$ cat config.mk
export PLATFORM = asap7
export DESIGN_NAME = ring_meas_ctrl_flat
export DESIGN_NICKNAME = d
export VERILOG_FILES = /design/src/rtl/ring_meas_pkg.sv /design/src/rtl/ring_meas_ctrl_if.sv /design/src/rtl/ring_edge_sync.sv /design/src/rtl/ring_meas_ctrl.sv /design/src/flat_wrapper.sv
export SDC_FILE = /design/constraint.sdc
export NUM_CORES = 1
export LEC_CHECK = 0
export ABC_AREA = 0
export BUFFER_PORTS_ARGS = -buffer_cell BUFx2_ASAP7_75t_R
export CAP_MARGIN = 20
export CORE_MARGIN = 2
export CORE_UTILIZATION = 50
export CORNER = BC
export DETAILED_ROUTE_END_ITERATION = 10
export PLACE_DENSITY = 0.81
export SETUP_SLACK_MARGIN = 2.0
export SKIP_LAST_GASP = 1
export SYNTH_ARGS = -nofsm -noshare
export SYNTH_HDL_FRONTEND = slang
export SYNTH_SLANG_ARGS = --single-unit
$ cat constraint.sdc
# times in ps, capacitances in fF
create_clock -name clk -period 630 [get_ports clk]
set_clock_uncertainty 15 [all_clocks]
set_input_delay 63 -clock clk [delete_from_list [all_inputs] [get_ports clk]]
set_output_delay 63 -clock clk [all_outputs]
set_load 5 [all_outputs]
$ cat src/rtl/ring_meas_pkg.sv
// Shared types and default sizing for the ring oscillator measurement controller.
package ring_meas_pkg;

  localparam int unsigned CNT_W_DEF  = 16;
  localparam int unsigned WIN_W_DEF  = 12;
  localparam int unsigned SETTLE_DEF = 4;
  localparam int unsigned DRAIN_DEF  = 2;

  typedef enum logic [2:0] {
    ST_IDLE    = 3'd0,
    ST_SETTLE  = 3'd1,
    ST_MEASURE = 3'd2,
    ST_STOP    = 3'd3,
    ST_REPORT  = 3'd4
  } state_e;

endpackage

$ cat src/rtl/ring_meas_ctrl_if.sv
// Control/result/ring-tap bundle of ring_meas_ctrl; slave is the controller side.
// RING_MEAS_CONT_EN adds the cont request line.
interface ring_meas_ctrl_if
  import ring_meas_pkg::*;
#(
  parameter int unsigned CNT_W = CNT_W_DEF,
  parameter int unsigned WIN_W = WIN_W_DEF
);
  logic             start;
  logic             abort;
  logic [WIN_W-1:0] window;
  logic             ring_q;
  logic             ring_en;
  logic             busy;
  logic             done;
  logic [CNT_W-1:0] count;
  logic             ovf;
`ifdef RING_MEAS_CONT_EN
  logic             cont;
`endif

  modport master (
`ifdef RING_MEAS_CONT_EN
    output cont,
`endif
    output start, abort, window, ring_q,
    input  ring_en, busy, done, count, ovf
  );

  modport slave (
`ifdef RING_MEAS_CONT_EN
    input  cont,
`endif
    input  start, abort, window, ring_q,
    output ring_en, busy, done, count, ovf
  );

endinterface

$ cat src/rtl/ring_edge_sync.sv
// Two-flop synchronizer for an asynchronous tap plus a rising-edge pulse on the synchronized value.
module ring_edge_sync (
  input  logic clk,
  input  logic rn,
  input  logic tap,
  output logic rise_c
);
  // [0] metastability stage, [1] synchronized value, [2] its delayed copy
  logic [2:0] sync_q;

  always_ff @(posedge clk or negedge rn) begin
    if (!rn) sync_q <= '0;
    else     sync_q <= {sync_q[1:0], tap};
  end

  assign rise_c = sync_q[1] & ~sync_q[2];

endmodule

$ cat src/rtl/ring_meas_ctrl.sv
// Ring oscillator sequencer and frequency meter: settle, count tap edges over a window, drain, report.
// Define RING_MEAS_CONT_EN for back-to-back measurements while bus.cont is high.
module ring_meas_ctrl
  import ring_meas_pkg::*;
#(
  parameter int unsigned CNT_W  = CNT_W_DEF,
  parameter int unsigned WIN_W  = WIN_W_DEF,
  parameter int unsigned SETTLE = SETTLE_DEF,
  parameter int unsigned DRAIN  = DRAIN_DEF
) (
  input logic             clk,
  input logic             rn,
  ring_meas_ctrl_if.slave bus
);
  localparam int unsigned      TMR_W     = WIN_W;
  localparam logic [TMR_W-1:0] SETTLE_LD = TMR_W'(SETTLE - 1);
  localparam logic [TMR_W-1:0] DRAIN_LD  = TMR_W'(DRAIN - 1);

  state_e           state_q, state_d;
  logic [TMR_W-1:0] tmr_q, tmr_d;
  logic [WIN_W-1:0] win_q, win_d;
  logic [CNT_W-1:0] cnt_q, cnt_d;
  logic             sat_q, sat_d;
  logic             abrt_q, abrt_d;
  logic             ring_en_q, busy_q, done_q, ovf_q;
  logic [CNT_W-1:0] count_q;
  logic             rise_c;
  logic             cont_c;

  ring_edge_sync u_tap_sync (
    .clk    (clk),
    .rn     (rn),
    .tap    (bus.ring_q),
    .rise_c (rise_c)
  );

`ifdef RING_MEAS_CONT_EN
  assign cont_c = bus.cont;
`else
  assign cont_c = 1'b0;
`endif

  // State register plus outputs registered from the next state
  always_ff @(posedge clk or negedge rn) begin
    if (!rn) begin
      state_q   <= ST_IDLE;
      tmr_q     <= '0;
      win_q     <= '0;
      cnt_q     <= '0;
      sat_q     <= 1'b0;
      abrt_q    <= 1'b0;
      ring_en_q <= 1'b0;
      busy_q    <= 1'b0;
      done_q    <= 1'b0;
      count_q   <= '0;
      ovf_q     <= 1'b0;
    end else begin
      state_q   <= state_d;
      tmr_q     <= tmr_d;
      win_q     <= win_d;
      cnt_q     <= cnt_d;
      sat_q     <= sat_d;
      abrt_q    <= abrt_d;
      ring_en_q <= (state_d == ST_SETTLE) || (state_d == ST_MEASURE);
      busy_q    <= (state_d != ST_IDLE);
      done_q    <= (state_d == ST_REPORT);
      if (state_d == ST_REPORT) begin
        count_q <= cnt_q;
        ovf_q   <= sat_q;
      end
    end
  end

  // Next-state, phase timer and saturating edge counter
  always_comb begin
    state_d = state_q;
    tmr_d   = tmr_q;
    win_d   = win_q;
    cnt_d   = cnt_q;
    sat_d   = sat_q;
    abrt_d  = abrt_q;
    unique case (state_q)
      ST_IDLE: begin
        if (bus.start) begin
          state_d = ST_SETTLE;
          win_d   = bus.window;
          tmr_d   = SETTLE_LD;
          cnt_d   = '0;
          sat_d   = 1'b0;
          abrt_d  = 1'b0;
        end
      end
      ST_SETTLE: begin
        if (bus.abort) begin
          state_d = ST_STOP;
          abrt_d  = 1'b1;
          tmr_d   = DRAIN_LD;
        end else if (tmr_q == '0) begin
          if (win_q == '0) begin
            state_d = ST_STOP;
            tmr_d   = DRAIN_LD;
          end else begin
            state_d = ST_MEASURE;
            tmr_d   = win_q - TMR_W'(1);
          end
        end else begin
          tmr_d = tmr_q - TMR_W'(1);
        end
      end
      ST_MEASURE: begin
        if (bus.abort) begin
          state_d = ST_STOP;
          abrt_d  = 1'b1;
          tmr_d   = DRAIN_LD;
        end else begin
          if (rise_c) begin
            if (&cnt_q) sat_d = 1'b1;
            else        cnt_d = cnt_q + CNT_W'(1);
          end
          if (tmr_q == '0) begin
            state_d = ST_STOP;
            tmr_d   = DRAIN_LD;
          end else begin
            tmr_d = tmr_q - TMR_W'(1);
          end
        end
      end
      ST_STOP: begin
        if (tmr_q == '0) state_d = abrt_q ? ST_IDLE : ST_REPORT;
        else             tmr_d   = tmr_q - TMR_W'(1);
      end
      ST_REPORT: begin
        // Continuous mode re-arms with the window latched at the original start
        if (cont_c) begin
          state_d = ST_SETTLE;
          tmr_d   = SETTLE_LD;
          cnt_d   = '0;
          sat_d   = 1'b0;
        end else begin
          state_d = ST_IDLE;
        end
      end
      default: state_d = ST_IDLE;
    endcase
  end

  assign bus.ring_en = ring_en_q;
  assign bus.busy    = busy_q;
  assign bus.done    = done_q;
  assign bus.count   = count_q;
  assign bus.ovf     = ovf_q;

endmodule

$ cat src/flat_wrapper.sv
// flat-port wrapper written by rule: the top's interface ports become plain ports
module ring_meas_ctrl_flat import ring_meas_pkg::*;
#(
  parameter int unsigned CNT_W  = CNT_W_DEF,
  parameter int unsigned WIN_W  = WIN_W_DEF,
  parameter int unsigned SETTLE = SETTLE_DEF,
  parameter int unsigned DRAIN  = DRAIN_DEF
)
  (clk, rn, bus_start, bus_abort, bus_window, bus_ring_q, bus_ring_en, bus_busy, bus_done, bus_count, bus_ovf);
  ring_meas_ctrl_if #(.CNT_W(CNT_W), .WIN_W(WIN_W)) bus_i ();
  input logic clk;
  input logic rn;
  input wire logic [$bits(bus_i.start)-1:0] bus_start;
  input wire logic [$bits(bus_i.abort)-1:0] bus_abort;
  input wire logic [$bits(bus_i.window)-1:0] bus_window;
  input wire logic [$bits(bus_i.ring_q)-1:0] bus_ring_q;
  output wire logic [$bits(bus_i.ring_en)-1:0] bus_ring_en;
  output wire logic [$bits(bus_i.busy)-1:0] bus_busy;
  output wire logic [$bits(bus_i.done)-1:0] bus_done;
  output wire logic [$bits(bus_i.count)-1:0] bus_count;
  output wire logic [$bits(bus_i.ovf)-1:0] bus_ovf;
  assign bus_i.start = bus_start;
  assign bus_i.abort = bus_abort;
  assign bus_i.window = bus_window;
  assign bus_i.ring_q = bus_ring_q;
  assign bus_ring_en = bus_i.ring_en;
  assign bus_busy = bus_i.busy;
  assign bus_done = bus_i.done;
  assign bus_count = bus_i.count;
  assign bus_ovf = bus_i.ovf;
  ring_meas_ctrl #(.CNT_W(CNT_W), .WIN_W(WIN_W), .SETTLE(SETTLE), .DRAIN(DRAIN)) u_core (.clk(clk), .rn(rn), .bus(bus_i));
endmodule
**Yosys cells after proc, flatten, opt, wreduce, memory -nomap -nowiden**

Cells that the tools add are included.

- Add/subtract/negate cells: 3
- Eq/ne operators: 13
- Mux-type cells: 29
- Bitwise logic cells: 2
- Reductions and logical operators: 15

Operator list:

| operator | count |
|---|---|
| 2-to-1 mux 12 bit | 7 |
| 2-to-1 mux 16 bit | 4 |
| case mux 12 bit (4 select lines) | 1 |
| case mux 16 bit (2 select lines) | 1 |
| zero test 12 bit | 2 |
| subtractor 12 x 1 -> 12 bit, second input constant | 2 |
| 2-to-1 mux 3 bit | 7 |
| adder 16 x 1 -> 16 bit, second input constant | 1 |
| AND reduction 16 bit | 1 |
| case mux 3 bit (4 select lines) | 1 |
| AND reduction 5 bit | 2 |
| == test 3 x 2 -> 1 bit, second input constant | 3 |
| != test 2 bit, second input constant | 4 |
| == test 3 x 1 -> 1 bit, second input constant | 2 |
| 2-to-1 mux 1 bit | 6 |
| != test 2 x 1 -> 1 bit, second input constant | 3 |
| AND reduction 3 bit | 2 |
| case mux 1 bit (2 select lines) | 2 |
| nonzero test 2 bit | 2 |
| nonzero test 4 bit | 1 |
| == test 3 bit, second input constant | 1 |
| zero test 3 bit | 1 |
| nonzero test 3 bit | 1 |
| AND reduction 2 bit | 1 |
| other kinds (4) | 4 |

- Register bits: 68
- Input bits: 17
- Output and inout port bits: 20
- Word-level logic and storage cells: 74

**Logic depth before layout (Yosys ltp)**

Gate-level depths: netlist of run 1.

- Depth in word-level cells: 7
- Mapped depth: 8

**Cells and area by module**

A second synthesis of run 1 with hierarchy kept.

- Cell total of the unflattened synthesis: 376
- Area, all modules: 54.296 µm²

By module, submodules not included:

| module | times used | cells an instance | area an instance (µm²) | seq. area each (µm²) |
|---|---|---|---|---|
| ring_meas_ctrl | 1 | 369 | 52.838 | 24.261 |
| ring_edge_sync | 1 | 7 | 1.458 | 1.137 |

**Least setup slack after synthesis of run 1**

No wires, ideal clock.

- Kind: reg2reg
- Start point: register u_core.cnt_q[8]
- End point: register u_core.cnt_q[3]
- Arrival time: 228.7 ps
- Data required time: 599.3 ps
- Path slack: 370.6 ps
- Cell stages (with the launch flop): 7
- Period minus slack after synthesis: 259.4 ps
- Cells stage by stage: DFFASRHQNx1 -> OR3x2 -> OR5x1 -> OR4x2 -> BUFx3 -> OA211x2 -> OAI22x1

- Word-level cells in the longest chain between the ends: 3

Ends and longest elaborated chain:

| what | RTL line | text |
|---|---|---|
| start: declaration | ring_meas_ctrl.sv:22 | `logic [CNT_W-1:0] cnt_q, cnt_d;` |
| start signal: assignment | ring_meas_ctrl.sv:61 | `cnt_q <= cnt_d;` |
| AND reduction 16 bit | ring_meas_ctrl.sv:117 | `if (&cnt_q) sat_d = 1'b1;` |
| != test 2 bit (no source line) | -- |  |
| AND reduction 5 bit (no source line) | -- |  |

No other way between the ends.
A chain may end at the register's enable or synchronous reset.

**Worst setup path in the final report of run 1**

- Start point: register u_core.cnt_q[1]
- End point: register u_core.cnt_q[3]

- Word-level cells in the longest chain between the ends: 5

Ends and longest elaborated chain:

| what | RTL line | text |
|---|---|---|
| adder 16 x 1 -> 16 bit | ring_meas_ctrl.sv:118 | `else cnt_d = cnt_q + CNT_W'(1);` |
| 2-to-1 mux 16 bit | ring_meas_ctrl.sv:117 |  |
| 2-to-1 mux 16 bit | ring_meas_ctrl.sv:116 | `if (rise_c) begin` |
| 2-to-1 mux 16 bit | ring_meas_ctrl.sv:111 | `if (bus.abort) begin` |
| case mux 16 bit (2 select lines) | ring_meas_ctrl.sv:82 | `unique case (state_q)` |

Parallel ways exist; a longest one is shown, timed or not. The select of a mux whose other input is x is not followed.

==> results by group, run 1 <==
Run status
  – Status: complete, no violations

Floorplan
  – Starting Density: 0.524
  – Die ar.: 215 µm²
  – DIE WIDTH: 14.7 µm
  – Ports: 37
  – Die height: 14.7 µm
  – FP Rows: 38
  – Core Area: 109 µm²

Worst hold path
  – Worst hold stages: 2
  – Worst hold path class: in2reg

Logic synthesis
  – Largest family of logic cells by synthesized area: compound AO/OA/AOI/OAI gates
  – Register bit total from synthesis: 67
  – Synthesized area: 56.9 µm²
  – Post-synthesis cell count: 396
  – Cell variety after synth: 37
  – Post-synthesis sequential area ratio: 0.446
  – Synthesized area per cell: 0.144 µm²
  – Top FF cell, synth: DFFASRHQNx1
  – Simple-gate share of the synthesized area: 0.211
  – Adder-cell share of the synthesized area: 0
  – Async set or reset register ratio after synthesis: 1.00
  – Post-synthesis xor/xnor area fraction: 0.0254
  – Warnings from Yosys: 1
  – Compound-Gate Fraction of Synth Area: 0.234

Timing
  – Worst slew margin: 0.303
  – # setup viols final: 0
  – Final Hold Viols: 0
  – Tightest Pin Transition: 223 ps
  – Min cycle time layout: 321 ps
  – RSZ-0062 raised after global routing: no
  – Slew Viols, Final: 0
  – Hold_ws: 11.7 ps
  – Period utilisation layout: 0.509
  – Setup_tns: 0 ps
  – FMAX: 3.12 GHz
  – Post-route setup slack: 309 ps

Final layout
  – Ant diodes: 0
  – Commonest cells after routing, fill and taps aside: DFFASRHQNx1 (67), TIEHIx1 (67), INVx1 (55)
  – Final std cells w/o fill: 562
  – Final Cell Area: 64.1 µm²
  – Register Area: 25.4 µm²
  – # fillers: 590
  – Area Overhead vs Synth: 12.7%
  – Area occupied by multi-input gates: 26.8 µm²
  – # nets final: 499
  – Share of cells above drive strength 1: 0.245

Power
  – Pleak: 0.0304 µW
  – Worst VDD drop: 3.24 mV
  – Power Density: 12000 nW/µm²

Routing
  – Total Wirelength: 1040 µm
  – Wire length on M2: 399 µm
  – Total number of vias: 3949
  – Via density: 7.03
  – DRC Markers: 0
  – DR WL/cell: 1.86 µm
  – Routed Antenna Nets: 0
  – Initial DRC count: 165
  – DR pass1 iterations: 4
  – Routed wl M4: 129 µm
  – M3 wire len: 483 µm

Setup path
  – Critical path class: reg2reg
  – CP max FO: 17
  – R2R depth: 5
  – WP data required: 655 ps
  – CP endpoint kind: flop
  – Worst Path Arrival: 346 ps
  – R2r setup slk: 309 ps
  – Critical path launch point type: flop

Clocking
  – Post_cts resized: 0
  – Worst-path clk slew: 22 ps
  – CTS tree: done
  – Postcts setup bufs: 0
  – Clock Latency Late Sink: 46 ps
  – Root Buffer: BUFx2
  – Sink Count: 67
  – CTS Buf Count: 9
  – CTS H-tree depth: 3
  – Clock Tree Buf Depth: 2

Global routing
  – Tot GR Track Use: 0.0598
  – Vias in the first global route: 3502
  – Pin count of the biggest net entering global routing: 68
  – Total gr overflow: 0
  – First-pass GRT wire length: 1720 µm

Placed design
  – Placed Cells: 546
  – PortBufs: 36
  – Routability Congestion: 0.570
  – Cell Area, Placed: 62.3 µm²
  – Worst slack, placed: 315 ps
  – HPWL Detailed: 744 µm

Job
  – Maxcap violations: 0
[cell usage after synthesis (all sizes together) (8+ instances only)]
library cell / number / area, µm²
AO21: 21 / 1.84
BUF: 28 / 2.29
AO22: 8 / 1.05
AO32: 20 / 2.33
NAND2: 36 / 3.15
DFFASRHQN: 67 / 25.4
OAI22: 15 / 2.19
AND2: 10 / 0.875
AND4: 12 / 1.22
AND3: 17 / 1.49
INV: 55 / 2.41
OA21: 21 / 2.14
OA211: 15 / 1.75
NOR2: 16 / 1.40
[where the power goes]
| group | switching, µW | internal (µW) | total, µW |
|---|---|---|---|
| clock | 53.7 | 63.5 | 117 |
| sequential | 77.7 | 240 | 317 |
| combinational | 175 | 163 | 338 |
| total | 306 | 466 | 773 |
[sequential cells by signal, summed over array words and instances, names as in the netlist]
name                      cells
u_core.u_tap_sync.sync_q      3
u_core.bus.ring_en            1
u_core.abrt_q                 1
u_core.bus.busy               1
u_core.cnt_q                 16
u_core.state_q                2
u_core.win_q                 12
u_core.bus.ovf                1
u_core.bus.done               1
u_core.tmr_q                 12
u_core.sat_q                  1
u_core.bus.count             16
[path summary, 6_finish.rpt]
path | from | end
min | bus_ring_q | u_core.u_tap_sync.sync_q[0]
max | u_core.cnt_q[1] | u_core.cnt_q[3]
max reg2reg | u_core.cnt_q[1] | u_core.cnt_q[3]
min reg2reg | u_core.u_tap_sync.sync_q[0] | u_core.u_tap_sync.sync_q[1]
min in group asynchronous | rn | u_core.bus.count[1]
max in group asynchronous | rn | u_core.tmr_q[2]
[final cells by class]
class	instances	share of cell area
clock buffer	15	0.0268
inverter	55	0.0375
multi-input combinational	245	0.417
sequential	67	0.396
tap	76	0.0346
tie	67	0.0457
timing repair buffer	37	0.0421
[per-layer routing]
metal / share of wire / GRT usage / vias up
M1: - / - / 1494
M2: 0.38 / 0.146 / 2139
M3: 0.46 / 0.107 / 289
M4: 0.12 / 0.0236 / 27
M5: 0.029 / 0.0189 / 0
M6: 0 / 0 / 0
M7: 0 / 0 / -
[timing repair]
action | 4_1_cts | 5_1_grt
hold buffers | 1 | 0
setup endpoints to repair | 0 | 0
hold endpoints to repair | 1 | 0
[logic make-up (layout without fill, tap and decap cells)]
logic type / after synthesis / count (layout)
other cells: 1 / 67
buf+inv: 83 / 107
compound gates: 113 / 113
flops: 67 / 67
xor+xnor: 9 / 9
simple gates: 123 / 123
[through the flow]
step,utilization,power (µW)
3_3_place_gp,0.574,651
2_1_floorplan,-,612
4_1_cts,0.591,773
6_report,0.591,773
5_1_grt,0.591,799
3_5_place_dp,0.574,658
[critical path, stage by stage, from the launching register on]
cell	delay, ps
DFFASRHQNx1	60
OR4x1	43
OR4x1	61
OR4x2	59
NAND3x2	52
OAI22x1	18
Power figures use the tool's default switching activity.
==> inputs of run 2 (changes only) <==
- PLACE_DENSITY: 0.81 -> 0.84
- clock period: 630 -> 280 ps (I/O delays scaled with it)
==> results by group, run 2 (synthesis gave the netlist of run 1 again) <==
Routing
  – DR WL/cell: 1.80 µm
  – Routed Antenna Nets: 0
  – Total number of vias: 4229
  – Via density: 6.77
  – Routed wl M4: 141 µm
  – Initial DRC count: 187
  – DRC Markers: 0
  – DR pass1 iterations: 4
  – Wire length on M2: 403 µm
  – M3 wire len: 546 µm
  – Highest metal used: M5
  – Total Wirelength: 1120 µm

Timing
  – Tightest Pin Transition: 88.8 ps
  – FMAX: 3.81 GHz
  – Period utilisation layout: 0.938
  – # setup viols final: 0
  – Setup_tns: 0 ps
  – Worst slew margin: 0.723
  – RSZ-0062 raised after global routing: no
  – Min cycle time layout: 263 ps
  – Slew Viols, Final: 0
  – Final Hold Viols: 0

Setup path
  – CP max FO: 17
  – Worst path max stage delay: 53 ps
  – R2R depth: 5
  – Critical path launch point type: flop
  – Worst Path Arrival: 278 ps
  – WP data required: 295 ps
  – Cell-by-cell trace of the critical path: OR3x2, OR5x1, OR4x2, OA211x2, OAI22x1
  – Critical path class: reg2reg
  – CP endpoint kind: flop
  – CP max stage cell: OR4x2

Final layout
  – Share of cells above drive strength 1: 0.332
  – Ant diodes: 0
  – # fillers: 572
  – Most common cell after layout, fill and taps aside: BUFx2
  – Commonest cells after routing, fill and taps aside: BUFx2 (90), DFFASRHQNx1 (67), TIEHIx1 (67)
  – Final std cells w/o fill: 625
  – # nets final: 562
  – Area Overhead vs Synth: 21.1%

Floorplan
  – Starting Density: 0.524
  – Die height: 14.7 µm
  – Core Area: 109 µm²
  – Ports: 37
  – FP Rows: 38
  – Die ar.: 215 µm²
  – DIE WIDTH: 14.7 µm

Power
  – Register share of total power: 0.397
  – Comb power frac: 0.470
  – Power share of the clock group: 0.133
  – Worst VDD drop: 8.49 mV
  – Power Density: 25500 nW/µm²
  – Switching Share: 0.402
  – Pint: 1050 µW
  – Pleak: 0.0346 µW
  – Net Sw Power: 704 µW

Clocking
  – Clock Tree Buf Depth: 2
  – Worst-path clk slew: 23 ps
  – CTS H-tree depth: 3
  – Root Buffer: BUFx2
  – Clock Latency Late Sink: 46 ps
  – Sink Count: 67
  – CTS tree: done
  – CTS Buf Count: 9

Global routing
  – Pin count of the biggest net entering global routing: 34
  – Tot GR Track Use: 0.0640
  – Vias in the first global route: 3835
  – Total gr overflow: 0
  – First-pass GRT wire length: 1820 µm

Worst hold path
  – Worst hold path class: in2reg
  – Worst hold stages: 4

Placed design
  – Placed Cells: 566
  – Routability Congestion: 0.586
  – HPWL Detailed: 799 µm
  – PortBufs: 36

Job
  – Maxcap violations: 0

Run status
  – Status: complete, no violations
==> run 2: layout make-up <==
cell class              instances  area (µm²)  share of cell area
flip-flops and latches         67        25.4               0.369
well taps                      76        2.22              0.0322
repair buffers                100        7.71               0.112
tie cells                      67        2.93              0.0425
inverters                      55        2.41              0.0349
multi-input cells             245        26.8               0.389
clock buffers                  14        1.39              0.0201
clock inverters                 1      0.0729             0.00106
==> run 2: metrics by stage <==
| stage | instance area, µm² | util | hold slack, ps | setup WS (ps) | total power (µW) |
|---|---|---|---|---|---|
| after floorplan | 59.8 | - | -3.90 | 20.6 | 1380 |
| after global placement | 64.2 | 0.591 | 14.2 | 11.7 | 1500 |
| after detailed placement | 64.2 | 0.591 | 14.3 | 8.93 | 1510 |
| after CTS | 68.2 | 0.628 | 0.391 | 6.80 | 1750 |
| after global routing | 68.9 | 0.634 | 0.318 | 14.6 | 1810 |
| final | 68.9 | 0.634 | 2.10 | 17.3 | 1750 |
==> run 2: layer usage <==
metal,global-route usage,up-vias
M1,-,1620
M2,0.151,2272
M3,0.124,306
M4,0.0192,31
M5,0.0190,0
M6,0,0
M7,0,-
==> run 2: worst max-delay path: cells and delay by family, from the launching register on <==
| family | cells | cell delay [ps] |
|---|---|---|
| AOI/OAI and AO/OA | 2 | 48 |
| and+or+nand+nor | 3 | 131 |
| DFF | 1 | 51 |
==> run 2: worst paths after layout <==
| path | to | start | slack [ps] |
|---|---|---|---|
| worst min-delay path | u_core.state_q[1] | bus_abort | 2 |
| min in group asynchronous | u_core.cnt_q[8] | rn | 9 |
| worst min register to register | u_core.u_tap_sync.sync_q[2] | u_core.u_tap_sync.sync_q[1] | 15 |
| worst max register to register | u_core.cnt_q[7] | u_core.cnt_q[9] | 17 |
| worst max-delay path | u_core.cnt_q[7] | u_core.cnt_q[9] | 17 |
| max in group asynchronous | u_core.bus.count[10] | rn | 185 |
==> run 2: power groups by stage <==
| stage | Sequential [µW] | Clock (µW) | Combinational, µW |
|---|---|---|---|
| 2_1_floorplan | 675 | 0 | 702 |
| 3_3_place_gp | 702 | 0 | 793 |
| 3_5_place_dp | 706 | 0 | 806 |
| 4_1_cts | 695 | 233 | 819 |
| 5_1_grt | 707 | 244 | 862 |
| 6_report | 696 | 233 | 825 |
==> run 2: repair_timing <==
action                                  CTS  global route
endpoints found under the setup margin    0             8
resized for setup                         0             0
setup buffers                             0             1
hold endpoints to repair                 47             8
hold buffers                             35             8
